<file path="src/rtl/prog_rom_loader.sv">
// prog_rom_loader: program-memory writer and server for the microprocessor core.
// Instruction words arrive as byte pairs (low byte, then high byte) over a
// valid/ready stream and are written into an internal instruction store while
// the core is held in reset. After the last word the core is released and its
// ROM_readEnable/ROM_address fetches are answered with registered ROM_data.
// Optional feature macro: PROG_CHECKSUM_EN adds a trailing mod-256 checksum
// byte that must match before the core is released.

module prog_rom_loader #(
  parameter int ROM_addressBits = 6,
  parameter int RF_addressBits  = 3
) (
  input  logic                            i_clk,
  input  logic                            i_rst,
  input  logic                            i_load_start,
  input  logic [ROM_addressBits:0]        i_load_len,
  input  logic                            i_in_valid,
  input  logic [7:0]                      i_in_data,
  output logic                            o_in_ready,
  output logic                            o_cpu_rst_n,
  output logic                            o_load_done,
  output logic                            o_load_error,
  input  logic                            i_ROM_readEnable,
  input  logic [ROM_addressBits-1:0]      i_ROM_address,
  output logic [4+2*RF_addressBits-1:0]   o_ROM_data
);

  localparam int INSTR_W = 4 + 2 * RF_addressBits;
  localparam int DEPTH   = 2 ** ROM_addressBits;
  localparam int LENW    = ROM_addressBits + 1;
  localparam logic [LENW-1:0] C_DEPTH = LENW'(DEPTH);
  localparam logic [LENW-1:0] C_ONE   = LENW'(1);

`ifdef PROG_CHECKSUM_EN
  typedef enum logic [2:0] {
    IDLE    = 3'd0,
    LOAD_LO = 3'd1,
    LOAD_HI = 3'd2,
    LOAD_CK = 3'd3,
    RUN     = 3'd4
  } state_t;
`else
  typedef enum logic [2:0] {
    IDLE    = 3'd0,
    LOAD_LO = 3'd1,
    LOAD_HI = 3'd2,
    RUN     = 3'd4
  } state_t;
`endif

  state_t                r_state;
  state_t                w_stateNext;

  logic [INSTR_W-1:0]    r_mem [DEPTH];
  logic [ROM_addressBits-1:0] r_wrAddr;
  logic [LENW-1:0]       r_remaining;
  logic [LENW-1:0]       r_loadedLen;
  logic [7:0]            r_lo;
  logic                  r_loadError;
  logic [INSTR_W-1:0]    r_romData;
`ifdef PROG_CHECKSUM_EN
  logic [7:0]            r_sum;
`endif

  logic                  w_xfer;
  logic                  w_startOk;
  logic                  w_lastWord;
  logic [INSTR_W-1:0]    w_word;

  // A start is only honoured when the requested length fits the store.
  assign w_startOk  = i_load_start && (i_load_len != '0) && (i_load_len <= C_DEPTH);
  assign w_xfer     = i_in_valid && o_in_ready;
  assign w_lastWord = (r_remaining == C_ONE);
  assign w_word     = {i_in_data[INSTR_W-9:0], r_lo};

`ifdef PROG_CHECKSUM_EN
  assign o_in_ready = (r_state == LOAD_LO) || (r_state == LOAD_HI) || (r_state == LOAD_CK);
`else
  assign o_in_ready = (r_state == LOAD_LO) || (r_state == LOAD_HI);
`endif
  assign o_cpu_rst_n  = (r_state == RUN);
  assign o_load_done  = (r_state == RUN);
  assign o_load_error = r_loadError;
  assign o_ROM_data   = r_romData;

  // State register; reset aborts any load in progress back to IDLE.
  always_ff @(posedge i_clk) begin
    if (i_rst) begin
      r_state <= IDLE;
    end else begin
      r_state <= w_stateNext;
    end
  end

  // Next-state decode: byte pairs alternate LO/HI until the last word lands.
  always_comb begin
    w_stateNext = r_state;
    case (r_state)
      IDLE: begin
        if (w_startOk) w_stateNext = LOAD_LO;
      end
      LOAD_LO: begin
        if (w_xfer) w_stateNext = LOAD_HI;
      end
      LOAD_HI: begin
        if (w_xfer) begin
`ifdef PROG_CHECKSUM_EN
          w_stateNext = w_lastWord ? LOAD_CK : LOAD_LO;
`else
          w_stateNext = w_lastWord ? RUN : LOAD_LO;
`endif
        end
      end
`ifdef PROG_CHECKSUM_EN
      LOAD_CK: begin
        if (w_xfer) w_stateNext = (i_in_data == r_sum) ? RUN : IDLE;
      end
`endif
      RUN: begin
        if (w_startOk) w_stateNext = LOAD_LO;
      end
      default: w_stateNext = IDLE;
    endcase
  end

  // Load bookkeeping, sticky error flag and the registered fetch port.
  always_ff @(posedge i_clk) begin
    if (i_rst) begin
      r_wrAddr    <= '0;
      r_remaining <= '0;
      r_loadedLen <= '0;
      r_lo        <= '0;
      r_loadError <= 1'b0;
      r_romData   <= '0;
`ifdef PROG_CHECKSUM_EN
      r_sum       <= '0;
`endif
    end else begin
      case (r_state)
        IDLE, RUN: begin
          if (i_load_start) begin
            if (w_startOk) begin
              r_wrAddr    <= '0;
              r_remaining <= i_load_len;
              r_loadError <= 1'b0;
`ifdef PROG_CHECKSUM_EN
              r_sum       <= '0;
`endif
            end else begin
              r_loadError <= 1'b1;
            end
          end
        end
        LOAD_LO: begin
          if (w_xfer) begin
            r_lo <= i_in_data;
`ifdef PROG_CHECKSUM_EN
            r_sum <= r_sum + i_in_data;
`endif
          end
        end
        LOAD_HI: begin
          if (w_xfer) begin
`ifdef PROG_CHECKSUM_EN
            r_sum <= r_sum + i_in_data;
`endif
            if (w_lastWord) begin
              r_loadedLen <= {1'b0, r_wrAddr} + C_ONE;
            end else begin
              r_wrAddr    <= r_wrAddr + 1'b1;
              r_remaining <= r_remaining - C_ONE;
            end
          end
        end
`ifdef PROG_CHECKSUM_EN
        LOAD_CK: begin
          if (w_xfer && (i_in_data != r_sum)) begin
            r_loadError <= 1'b1;
            r_loadedLen <= '0;
          end
        end
`endif
        default: ;
      endcase

      if ((r_state == RUN) && i_ROM_readEnable) begin
        if ({1'b0, i_ROM_address} < r_loadedLen) begin
          r_romData <= r_mem[i_ROM_address];
        end else begin
          r_romData <= '0;
        end
      end
    end
  end

  // Instruction store write port; contents deliberately survive reset.
  always_ff @(posedge i_clk) begin
    if ((r_state == LOAD_HI) && w_xfer) begin
      r_mem[r_wrAddr] <= w_word;
    end
  end

endmodule

</file>
<file path="config.mk">
export PLATFORM = ihp-sg13g2
export DESIGN_NAME = prog_rom_loader
export DESIGN_NICKNAME = d
export VERILOG_FILES = /design/src/rtl/prog_rom_loader.sv
export SDC_FILE = /design/constraint.sdc
export NUM_CORES = 1
export LEC_CHECK = 0
export BUFFER_PORTS_ARGS = -buffer_cell sg13g2_buf_4
export CORE_ASPECT_RATIO = 1.25
export CORE_UTILIZATION = 57
export DETAILED_ROUTE_END_ITERATION = 8
export GPL_TIMING_DRIVEN = 0
export MAX_ROUTING_LAYER = Metal4
export PLACE_DENSITY = 0.77
export SLEW_MARGIN = 15
export SYNTH_ARGS = -nofsm -noshare
export SYNTH_HDL_FRONTEND = slang
export SYNTH_SLANG_ARGS = --single-unit
export TNS_END_PERCENT = 10
</file>
<file path="constraint.sdc">
create_clock -name i_clk -period 1.8 [get_ports i_clk]
set_input_delay 0.18 -clock i_clk [delete_from_list [all_inputs] [get_ports i_clk]]
set_output_delay 0.18 -clock i_clk [all_outputs]
set_load 0.03 [all_outputs]
</file>
After elaboration in Yosys (flattened, before gate mapping)
Memory sizes are Yosys's and may differ from the RTL's.
Cells that the tools add are included.
Widths: inputs -> output; s select.
{ "word_totals": {"input_bits": 26, "mem_bits_rw": 640, "n_memories": 1, "register_bits": 42, "out_inout_bits": 14, "word_cells": 56} }
{ "memory_table": {"columns": ["memory", "depth", "word_bits", "read_ports", "rd_clocked_by_memory_dff", "write_ports", "line", "rtl"], "rows": [
  ["r_mem", 64, 10, 1, 0, 1, "54", "logic [INSTR_W-1:0] r_mem [DEPTH];"]
]} }
{ "op_classes": {"addsub": 3, "reduce_logical": 15, "n_lt_le_gt_ge": 2, "mux": 19, "eq_ne": 9} }
{ "ops": {"columns": ["operator", "n"], "rows": [
  ["$mux 7", 4],
  ["$mux 6", 4],
  ["$pmux 7 s2", 1],
  ["$mux 3", 4],
  ["$pmux 6 s2", 1],
  ["$mux 10", 1],
  ["$pmux 3 s3", 1],
  ["$add 6x1->7 const B", 1],
  ["$eq 7x1->1 const B", 1],
  ["$le 7x7->1 const B", 1],
  ["$lt 6x7->1", 1],
  ["$reduce_bool 7->1", 1],
  ["$sub 7x1->7 const B", 1],
  ["$add 6x1->6 const B", 1],
  ["$ne 2x2->1 const B", 3],
  ["$reduce_and 3->1", 2],
  ["$logic_and 1x1->1", 5],
  ["$reduce_and 5->1", 1],
  ["$ne 2x1->1 const B", 2],
  ["$reduce_and 2->1", 2],
  ["$eq 3x1->1 const B", 1],
  ["$eq 3x2->1 const B", 1],
  ["$eq 3x3->1 const B", 1],
  ["$logic_not 3->1", 1],
  ["other kinds (4)", 6]
]} }

Depth between registers and ports, before layout
Gate-level depths: netlist of the first run.
{ "depth": {"word_depth": 6, "mapped_depth": 11, "mapped_depth_nobuf": 6} }

Worst setup path after synthesis of the first run
No wires, ideal clock.
{ "synth_path": {"path_kind": "input-to-reg", "from": "input i_ROM_address[2]", "to": "register r_romData[0], in the netlist o_ROM_data[0]", "n_path_buf": 4, "t_arrival_ns": 1.293, "t_required_ns": 1.667, "slack_ns": 0.374, "path_stages": 8, "setup_time_ns": 0.133, "cell_sequence": "buf_2 -> buf_4 -> buf_4 -> buf_4 -> mux4_1 -> mux4_1 -> a221oi_1 -> a221oi_1"} }
{ "synth_via": {"elab_chain_cells": 2, "word_cells_on_any_way": 3, "cone_classes": "1 x order compare; 1 x mux; 1 x memory"} }
{ "synth_lines": {"columns": ["item", "line", "rtl"], "rows": [
  ["start: declaration", "24", "input logic [ROM_addressBits-1:0] i_ROM_address,"],
  ["$mem_v2 64x10 / $lt 6x7->1 (equally long branches)", null, null],
  ["$mux 10 (*)", "187", "if ({1'b0, i_ROM_address} < r_loadedLen) begin"],
  ["end signal: assignment", "188", "r_romData <= r_mem[i_ROM_address];"],
  ["end: declaration", "60", "logic [INSTR_W-1:0] r_romData;"]
]} }
Every way passes the cells marked *; elsewhere a longest branch is shown, timed or not.
A chain may end at the register's enable or synchronous reset.

Worst setup path in the final report of the first run
{ "layout_path": {"from": "input i_ROM_address[0]", "to": "register r_romData[5], in the netlist o_ROM_data[5]"} }
The elaborated chain is that of the path after synthesis.

==> results of run 1 <==
-- cell families after synthesis --
family	synth area share (%)
mux	30.1
flops	56.4
simple gates	5.94
buf+inv	4.83
compound gates	2.55
xor+xnor	0.123
other cells	0.0123
-- routing by layer --
layer,track usage (%),part of all wire [%]
Metal2,39.3,48
Metal5,-,0
Metal3,25.5,43
Metal4,2.92,9.7
-- where the power goes --
part / internal (mW) / total [mW] / switching [mW]
combinational: 0.676 / 1.71 / 1.03
clock: 9.19 / 13.9 / 4.76
sequential: 20.6 / 20.6 / 0.0215
-- sequential cells by signal (all words and copies together), names as in the netlist --
signal        cells
o_load_error      1
r_remaining       7
o_ROM_data       10
r_state           3
r_loadedLen       7
r_lo              8
r_mem           640
r_wrAddr          6
-- cell type report --
class                           count  share of cell area [%]
Buffer                            261                    4.21
Clock buffer                      114                    7.10
Sequential cell                   682                    45.8
Multi-Input combinational cell   1402                    31.7
Inverter                           17                   0.139
Timing Repair Buffer              254                    4.20
Tie cell                          682                    6.79
-- layout by cell type (no fill, tap or decap), types with 4 or more instances in the layout --
master / instances
nor2b_1: 17
nand4_1: 12
buf_1: 214
buf_16: 123
nor2_2: 5
nor2_1: 104
inv_1: 14
o21ai_1: 40
nor4_2: 11
tiehi: 682
buf_2: 108
nand2_2: 9
a21oi_1: 38
dfrbpq_1: 681
nand2b_1: 24
nand3_1: 15
dlygate4sd3_1: 6
xnor2_1: 4
buf_8: 56
and2_1: 26
a21o_1: 10
nand2_1: 99
a22oi_1: 25
a221oi_1: 20
nor2b_2: 5
nor4_1: 18
mux4_1: 119
mux2_1: 734
nor3_1: 22
buf_4: 122
or4_1: 8
nor3_2: 5
a21oi_2: 8
-- per-stage QoR --
step                TNS (ns)  util, %
finish                -0.479     71.2
global route          -0.184     71.2
CTS                  -0.0476     70.6
detailed placement   -123.12     64.6
global placement       -6.81     63.2
floorplan                  0        -
-- worst paths after layout --
kind | endpoint | slack, ns | depth (start not counted)
worst min register to register | r_mem[42][8] | 0.31 | 1
worst max-delay path | o_ROM_data[5] | -0.17 | 13
worst min-delay path | r_lo[3] | 0.05 | 3
worst max register to register | r_mem[44][6] | 0.05 | 6
-- repair_timing --
item / in CTS / in global routing
resized for setup: 185 / 97
setup buffers: 0 / 9
setup endpoints to repair: 566 / 513
gates cloned: 0 / 0
hold buffers: 6 / 0
endpoints found under the hold margin: 6 / 0
pin swaps: 10 / 14
-- worst max-delay path, stage by stage --
cell and delay, ns:
buf_4 0.08, buf_4 0.10, buf_4 0.12, buf_8 0.10, buf_16 0.09, buf_16 0.08
buf_8 0.11, buf_16 0.10, buf_16 0.09, mux4_1 0.19, a221oi_1 0.46, a221oi_1 0.30
a21o_1 0.17
==> impl_metrics.yaml, run 1 <==
timing:
  grt_setup_unrepaired: "yes"
  max_freq_ghz: 0.508
  period_share_pct: 109
  setup_ws_ns: -0.167
  worst_slew_margin_rel_pct: 78.9
  drv_fanout: 1
  setup_viol: 6
  finalHoldViolCount: 0
  period_minus_slack_ns: 1.97
  slew_viol_final: 0
  skew_ns: 0.0121
  whs_ns: 0.0518
  worstMarginPinSlew_ns: 0.530
global_route:
  grt_pass1_wl_um: 225000
  grt_remaining_overflow: 0
  grt_max_degree: 17
  track_usage_pct: 22.8
  antenna_found_initial: 0
  grt_pass1_vias: 23384
die:
  initial_core_util_pct: 57.9
  die_h_um: 395
  dieArea_um2: 128000
  rows: 94
  die_w_um: 323
  nWellTaps: 0
  pin_count: 40
  core_region_area_um2: 102000
logic_synthesis:
  syn_area_per_cell_um2: 25.0
  synth_top_cell_by_area: "dfrbpq_1"
  synth_area_um2: 59200
  synth_common_cells: "mux2_1 (734), dfrbpq_1 (682), buf_1 (119), mux4_1 (119), nand2_1 (106)"
  yosys-top-cells-area: "dfrbpq_1 (56%), mux2_1 (22%), mux4_1 (7.7%), buf_4 (1.5%), buf_1 (1.5%)"
  netlist.area_leader.share_pct: 56.4
  syn_inst: 2365
  yosysUniqueCellTypes: 41
  yosysWarningCount: 1
  ys.flop_type: "dfrbpq_1"
  yosysSeqAreaShare_pct: 56.4
  yosysMostFrequentCell: "mux2_1"
  ys_seq_elements: 682
clock_network:
  cts_made_buffers: 103
  cts_tree: "built"
  h-tree-depth: 4
  cts.reportedPaths.clkPinSlew_ns: 0.03
  clkLatencyLatePin_ns: 0.35
  cts_sinks: 682
  root_buffer: "buf_16"
  cts_buffer_depth: 3
place:
  finalWeightedCongestion: 0.722
  portBuffers: 31
  dp_worst_setup_slack_ns: -1.96
  place_area_um2: 66100
  dp.cells: 3285
  dp_hpwl_um: 128000
routing:
  metal4_length_um: 16000
  drc: 0
  routed_wl_um: 165000
  routedWlPerCell_um: 48.3
  drt_iter0_markers: 2356
  vias_per_cell: 6.89
  antenna_left: 0
  drt-metal2-wl_um: 78300
  vias: 23500
  dr_wl_metal3_um: 70400
  first_pass_iters: 5
critical_path:
  cp-start-kind: "input pin"
  startpoint: "i_ROM_address[0]"
  cp-end-kind: "flop"
  cp.arrival_ns: 2.19
  worst-setup-path-type: "input pin to flop"
  r2r_start: "r_lo[6]"
  worstPathMaxFanout: 8
  crit_required_ns: 2.02
hold_path:
  worstHoldStart: "i_in_data[3]"
  min_path_type: "input pin to flop"
finish:
  syn_to_final_growth_pct: 23.0
  ff_latch_area_um2: 33400
  fin_cells: 3412
  drive_above_1_share_pct: 13.6
  stdcell_area_um2: 72900
  multiInputGateArea_um2: 23100
  n_antenna_cell: 0
  nFillCells: 4042
  nNetsFinal: 3429
power_and_ir_drop:
  peakVddDrop_v: 0.0127
  p_per_area_nw_per_um2: 498
  total_power_mw: 36.3
  p_leak_nw: 2430
status:
  failed_checks: "max-fanout violations, negative setup slack"
  outcome: "finished with violations"
job:
  drv_cap: 0
Note: power is estimated with default switching activity, not from simulation.
==> run 2: changes to the inputs <==
==> constraint.sdc (replaced) <==
create_clock -name i_clk -period 2 [get_ports i_clk]
set_input_delay 0.2 -clock i_clk [delete_from_list [all_inputs] [get_ports i_clk]]
set_output_delay 0.2 -clock i_clk [all_outputs]
set_load 0.03 [all_outputs]
==> run 2 against run 1 <==
Compared with the run above:
- the flow still finishes with violations (max-fanout violations, negative setup slack)
- combinational power down 12%
- via count about the same
- clock-buffer cell count unchanged
- non-clock buffer count down 9
- clock power down 10%
- routed wire length down 0.48%
- worst setup slack better by 0.11 ns
- clock skew down 0.0011 ns
- power down 10%
- largest cell class unchanged
==> impl_metrics.yaml, run 2 (same netlist as run 1, synthesis figures left out) <==
status:
  outcome: "finished with violations"
  failed_checks: "max-fanout violations, negative setup slack"
finish:
  syn_to_final_growth_pct: 21.6
  fin_cells: 3403
  finalCoreUtilization_pct: 70.4
  n_antenna_cell: 0
  final_cell_mix: "mux2_1 (734), dfrbpq_1 (682), tiehi (682)"
  largest_register_ffs: 640
  final_common_cell: "mux2_1"
  nNetsFinal: 3420
  largest_register: "r_mem"
  drive_above_1_share_pct: 12.3
routing:
  routedWlPerCell_um: 48.2
  first_pass_iters: 6
  vias: 23512
  antenna_left: 0
  drt_iter0_markers: 2406
  drc: 0
  vias_per_cell: 6.91
  routed_wl_um: 164000
die:
  die_w_um: 323
  dieArea_um2: 128000
  rows: 94
  pin_count: 40
  nWellTaps: 0
  initial_core_util_pct: 57.9
  core_region_area_um2: 102000
  die_h_um: 395
clock_network:
  cts_buffer_depth: 3
  cts_made_buffers: 103
  h-tree-depth: 4
  cts_tree: "built"
  cts_sinks: 682
  clkLatencyLatePin_ns: 0.34
  post-cts-setup-buffers: 0
  root_buffer: "buf_16"
  cts.reportedPaths.clkPinSlew_ns: 0.02
critical_path:
  crit_required_ns: 2.22
  worstPathMaxFanout: 8
  cp-end-kind: "flop"
  cp.arrival_ns: 2.28
  cp-start-kind: "input pin"
  worst-setup-path-type: "input pin to flop"
timing:
  slew_viol_final: 0
  period_minus_slack_ns: 2.06
  skew_ns: 0.0110
  finalHoldViolCount: 0
  setup_viol: 3
  period_share_pct: 103
  worstMarginPinSlew_ns: 0.574
  setup_ws_ns: -0.0584
  drv_fanout: 1
  worst_slew_margin_rel_pct: 77.1
  max_freq_ghz: 0.486
power_and_ir_drop:
  p_leak_nw: 2450
  peakVddDrop_v: 0.0137
  p_per_area_nw_per_um2: 453
place:
  portBuffers: 31
  dp.cells: 3285
  finalWeightedCongestion: 0.722
  dp_hpwl_um: 128000
global_route:
  use_metal2_pct: 39.1
  metal4_usage_pct: 3.11
  grt_pass1_vias: 23374
  antenna_found_initial: 1
  grt_pass1_wl_um: 225000
  metal3_usage_pct: 25.5
  grt_max_degree: 17
  track_usage_pct: 22.8
  grt-busiest-layer: "Metal2"
  grt_remaining_overflow: 0
job:
  drv_cap: 0
hold_path:
  min_path_type: "input pin to flop"
==> run 2: cell count changes in the layout (fill, tap and decap cells not counted), moves of 6 or more <==
cell,before,now
buf_16,123,117
buf_8,56,30
buf_2,108,118
buf_1,214,239
nand2_1,99,106
buf_4,122,111
nand2_2,9,2
==> run 2: path summary, 6_finish.rpt <==
| check | start | endpoint | slack (ns) | depth (start not counted) |
|---|---|---|---|---|
| max | i_ROM_address[2] | o_ROM_data[8] | -0.06 | 11 |
| min | i_in_data[5] | r_lo[5] | 0.05 | 3 |
| max reg2reg | r_state[2] | r_mem[52][1] | 0.11 | 12 |
| min reg2reg | r_mem[42][8] | r_mem[42][8] | 0.31 | 1 |
==> run 2: layout make-up <==
| cell class | instances | area, µm² |
|---|---|---|
| fillers | 4117 | 30300 |
| tie cells | 682 | 4950 |
| inverters | 17 | 102 |
| clock buffers | 114 | 5170 |
| plain buffers | 262 | 2870 |
| flip-flops and latches | 682 | 33400 |
| repair buffers | 244 | 2470 |
| multi-input cells | 1402 | 23100 |
==> run 2: critical path, stage by stage <==
cell and delay (ns):
buf_2 0.10, buf_4 0.14, buf_8 0.10, buf_2 0.17, buf_1 0.44, mux4_1 0.23, nand2_1 0.07, a21oi_1 0.17
nor4_2 0.25, a221oi_1 0.22, a21o_1 0.16
==> run 2: stage by stage <==
stage	worst slack (ns)	hold slack (ns)	setup TNS, ns	total power [mW]	area, µm²
after global placement	-0.447	0.303	-2.12	20.0	64600
final	-0.0584	0.0510	-0.124	32.6	72000
after CTS	0.00000511	0.00000441	0	32.4	71800
after global routing	-0.00585	0.0000592	-0.00954	33.0	72000
after detailed placement	-1.78	0.306	-43.77	20.1	66100
after floorplan	0.554	0.281	0	19.6	64200
==> run 2: timing repair <==
item,4_1_cts,5_1_grt
endpoints found under the setup margin,242,384
pin swaps,8,8
hold endpoints to repair,5,0
hold buffers,5,0
gates resized for setup,81,78
==> run 2: per-layer routing <==
metal / share of wire (%) / vias to the layer above / wire (µm)
Metal4: 9.7 / 0 / 16000
Metal5: 0 / - / 0
Metal3: 43 / 1360 / 70500
Metal1: - / 10570 / -
Metal2: 47 / 11582 / 77500
==> run 2: where the power goes <==
group / total [mW] / internal [mW] / switching (mW)
clock: 12.5 / 8.27 / 4.27
combinational: 1.50 / 0.574 / 0.923
sequential: 18.6 / 18.6 / 0.0195
==> run 3: changes to the inputs <==
==> constraint.sdc (replaced) <==
create_clock -name i_clk -period 2.33 [get_ports i_clk]
set_input_delay 0.233 -clock i_clk [delete_from_list [all_inputs] [get_ports i_clk]]
set_output_delay 0.233 -clock i_clk [all_outputs]
set_load 0.03 [all_outputs]
==> run 3 against run 2 <==
Compared with the run above:
- the flow finishes with violations (max-fanout violations)
- design area fell by 0.65%
- cell count barely moved
- clock skew rose by 0.0039 ns
- worst setup slack improved by 0.067 ns
- sequential power fell by 15%
- via count rose by 0.28%
- sequential share of layout area rose by 0.30 points
- routed wire length fell by 0.21%
- critical path depth did not move
- flip-flop and latch count did not move
- clock-buffer cell count did not move
- highest routed layer unchanged
==> impl_metrics.yaml, run 3 (same netlist as run 1, synthesis figures left out) <==
routing:
  routed_wl_um: 164000
  drt_iter0_markers: 2423
  routedWlPerCell_um: 48.1
  first_pass_iters: 5
  vias_per_cell: 6.93
  metal4_length_um: 16100
  antenna_left: 0
  vias: 23578
  dr_wl_metal3_um: 70400
  dr.max_layer_used: "Metal4"
  drt-metal2-wl_um: 77100
  drc: 0
die:
  initial_core_util_pct: 57.9
  core_region_area_um2: 102000
  die_h_um: 395
  dieArea_um2: 128000
  rows: 94
  die_w_um: 323
  pin_count: 40
  nWellTaps: 0
finish:
  syn_to_final_growth_pct: 20.8
  ff_latch_area_um2: 33400
  largest_register: "r_mem"
  largest_register_ffs: 640
  final_cell_mix: "mux2_1 (734), dfrbpq_1 (682), tiehi (682)"
  nNetsFinal: 3419
  multiInputGateArea_um2: 23000
  finalCoreUtilization_pct: 69.9
  final_common_cell: "mux2_1"
  n_antenna_cell: 0
  nFillCells: 4159
  stdcell_area_um2: 71600
  drive_above_1_share_pct: 10.3
hold_path:
  min_path_type: "input pin to flop"
place:
  dp_hpwl_um: 128000
  finalWeightedCongestion: 0.722
  portBuffers: 31
  place_area_um2: 66100
critical_path:
  cp-end-kind: "flop"
  cp-start-kind: "input pin"
  crit_required_ns: 2.55
  worstPathMaxFanout: 8
  cp.arrival_ns: 2.55
  worst-setup-path-type: "input pin to flop"
timing:
  setup_viol: 0
  finalHoldViolCount: 0
  skew_ns: 0.0149
  period_share_pct: 99.6
  max_freq_ghz: 0.431
  period_minus_slack_ns: 2.32
  drv_fanout: 1
  worst_slew_margin_rel_pct: 73.2
  worstMarginPinSlew_ns: 0.671
  slew_viol_final: 0
  grt_setup_unrepaired: "no"
clock_network:
  cts_buffer_depth: 3
  root_buffer: "buf_16"
  cts_sinks: 682
  post-cts-setup-buffers: 0
  clkLatencyLatePin_ns: 0.35
  cts.reportedPaths.clkPinSlew_ns: 0.03
  cts_tree: "built"
  h-tree-depth: 4
  cts_made_buffers: 103
power_and_ir_drop:
  p_per_area_nw_per_um2: 391
  p_leak_nw: 2470
  peakVddDrop_v: 0.00984
global_route:
  grt_pass1_wl_um: 225000
  grt_pass1_vias: 23357
  grt_max_degree: 17
  track_usage_pct: 22.8
  antenna_found_initial: 1
  grt_remaining_overflow: 0
status:
  outcome: "finished with violations"
  failed_checks: "max-fanout violations"
job:
  drv_cap: 0
[run 3: worst paths after layout]
path | start | to | slack (ns) | depth (start not counted)
worst min register to register | r_mem[42][8] | r_mem[42][8] | 0.31 | 1
worst min-delay path | i_in_data[6] | r_lo[6] | 0.07 | 3
worst max register to register | r_state[2] | r_mem[52][1] | 0.09 | 12
worst max-delay path | i_ROM_address[2] | o_ROM_data[8] | 0.009 | 11
[run 3: final cells by class]
| type | instances | share of cell area [%] |
|---|---|---|
| multi-input cells | 1402 | 32.2 |
| flip-flops and latches | 682 | 46.7 |
| repair buffers | 242 | 2.98 |
| tie cells | 682 | 6.92 |
| inverters | 17 | 0.137 |
| plain buffers | 263 | 3.89 |
| clock buffers | 114 | 7.23 |
[run 3: what timing repair did]
action / in CTS / in global routing
setup endpoints to repair: 10 / 93
hold endpoints to repair: 1 / 2
pin swaps: 3 / 3
hold buffers: 1 / 2
gates resized for setup: 37 / 12
[run 3: layer usage]
layer | GRT usage, % | up-vias
Metal1 | - | 10580
Metal2 | 39.2 | 11552
Metal3 | 25.5 | 1446
Metal4 | 2.99 | 0
Metal5 | - | -
[run 3: report_power, final]
group / switching (mW) / total [mW] / internal (mW)
clock network: 3.67 / 10.8 / 7.10
registers: 0.0163 / 15.9 / 15.9
logic: 0.785 / 1.26 / 0.475
total: 4.47 / 28.0 / 23.5
[run 3: metrics by stage]
stage | power [mW] | setup TNS [ns] | cells | setup WS [ns] | hold slack, ns
after CTS | 27.8 | 0 | 3400 | 0.000759 | 0.0136
after global placement | 17.1 | -0.529 | 3077 | -0.150 | 0.303
after detailed placement | 17.3 | -10.88 | 3285 | -1.49 | 0.306
after global routing | 28.3 | 0 | 3402 | 0.00449 | 0.00562
final | 28.0 | 0 | 3402 | 0.00867 | 0.0723
after floorplan | 16.8 | 0 | 3046 | 0.851 | 0.281
[run 3: worst max-delay path, cell delays in order]
cell and delay [ns]:
buf_2 0.10, buf_4 0.11, buf_1 0.20, buf_4 0.21, buf_4 0.22, buf_8 0.13, buf_4 0.19, mux4_1 0.31
a221oi_1 0.40, a221oi_1 0.27, a21o_1 0.16
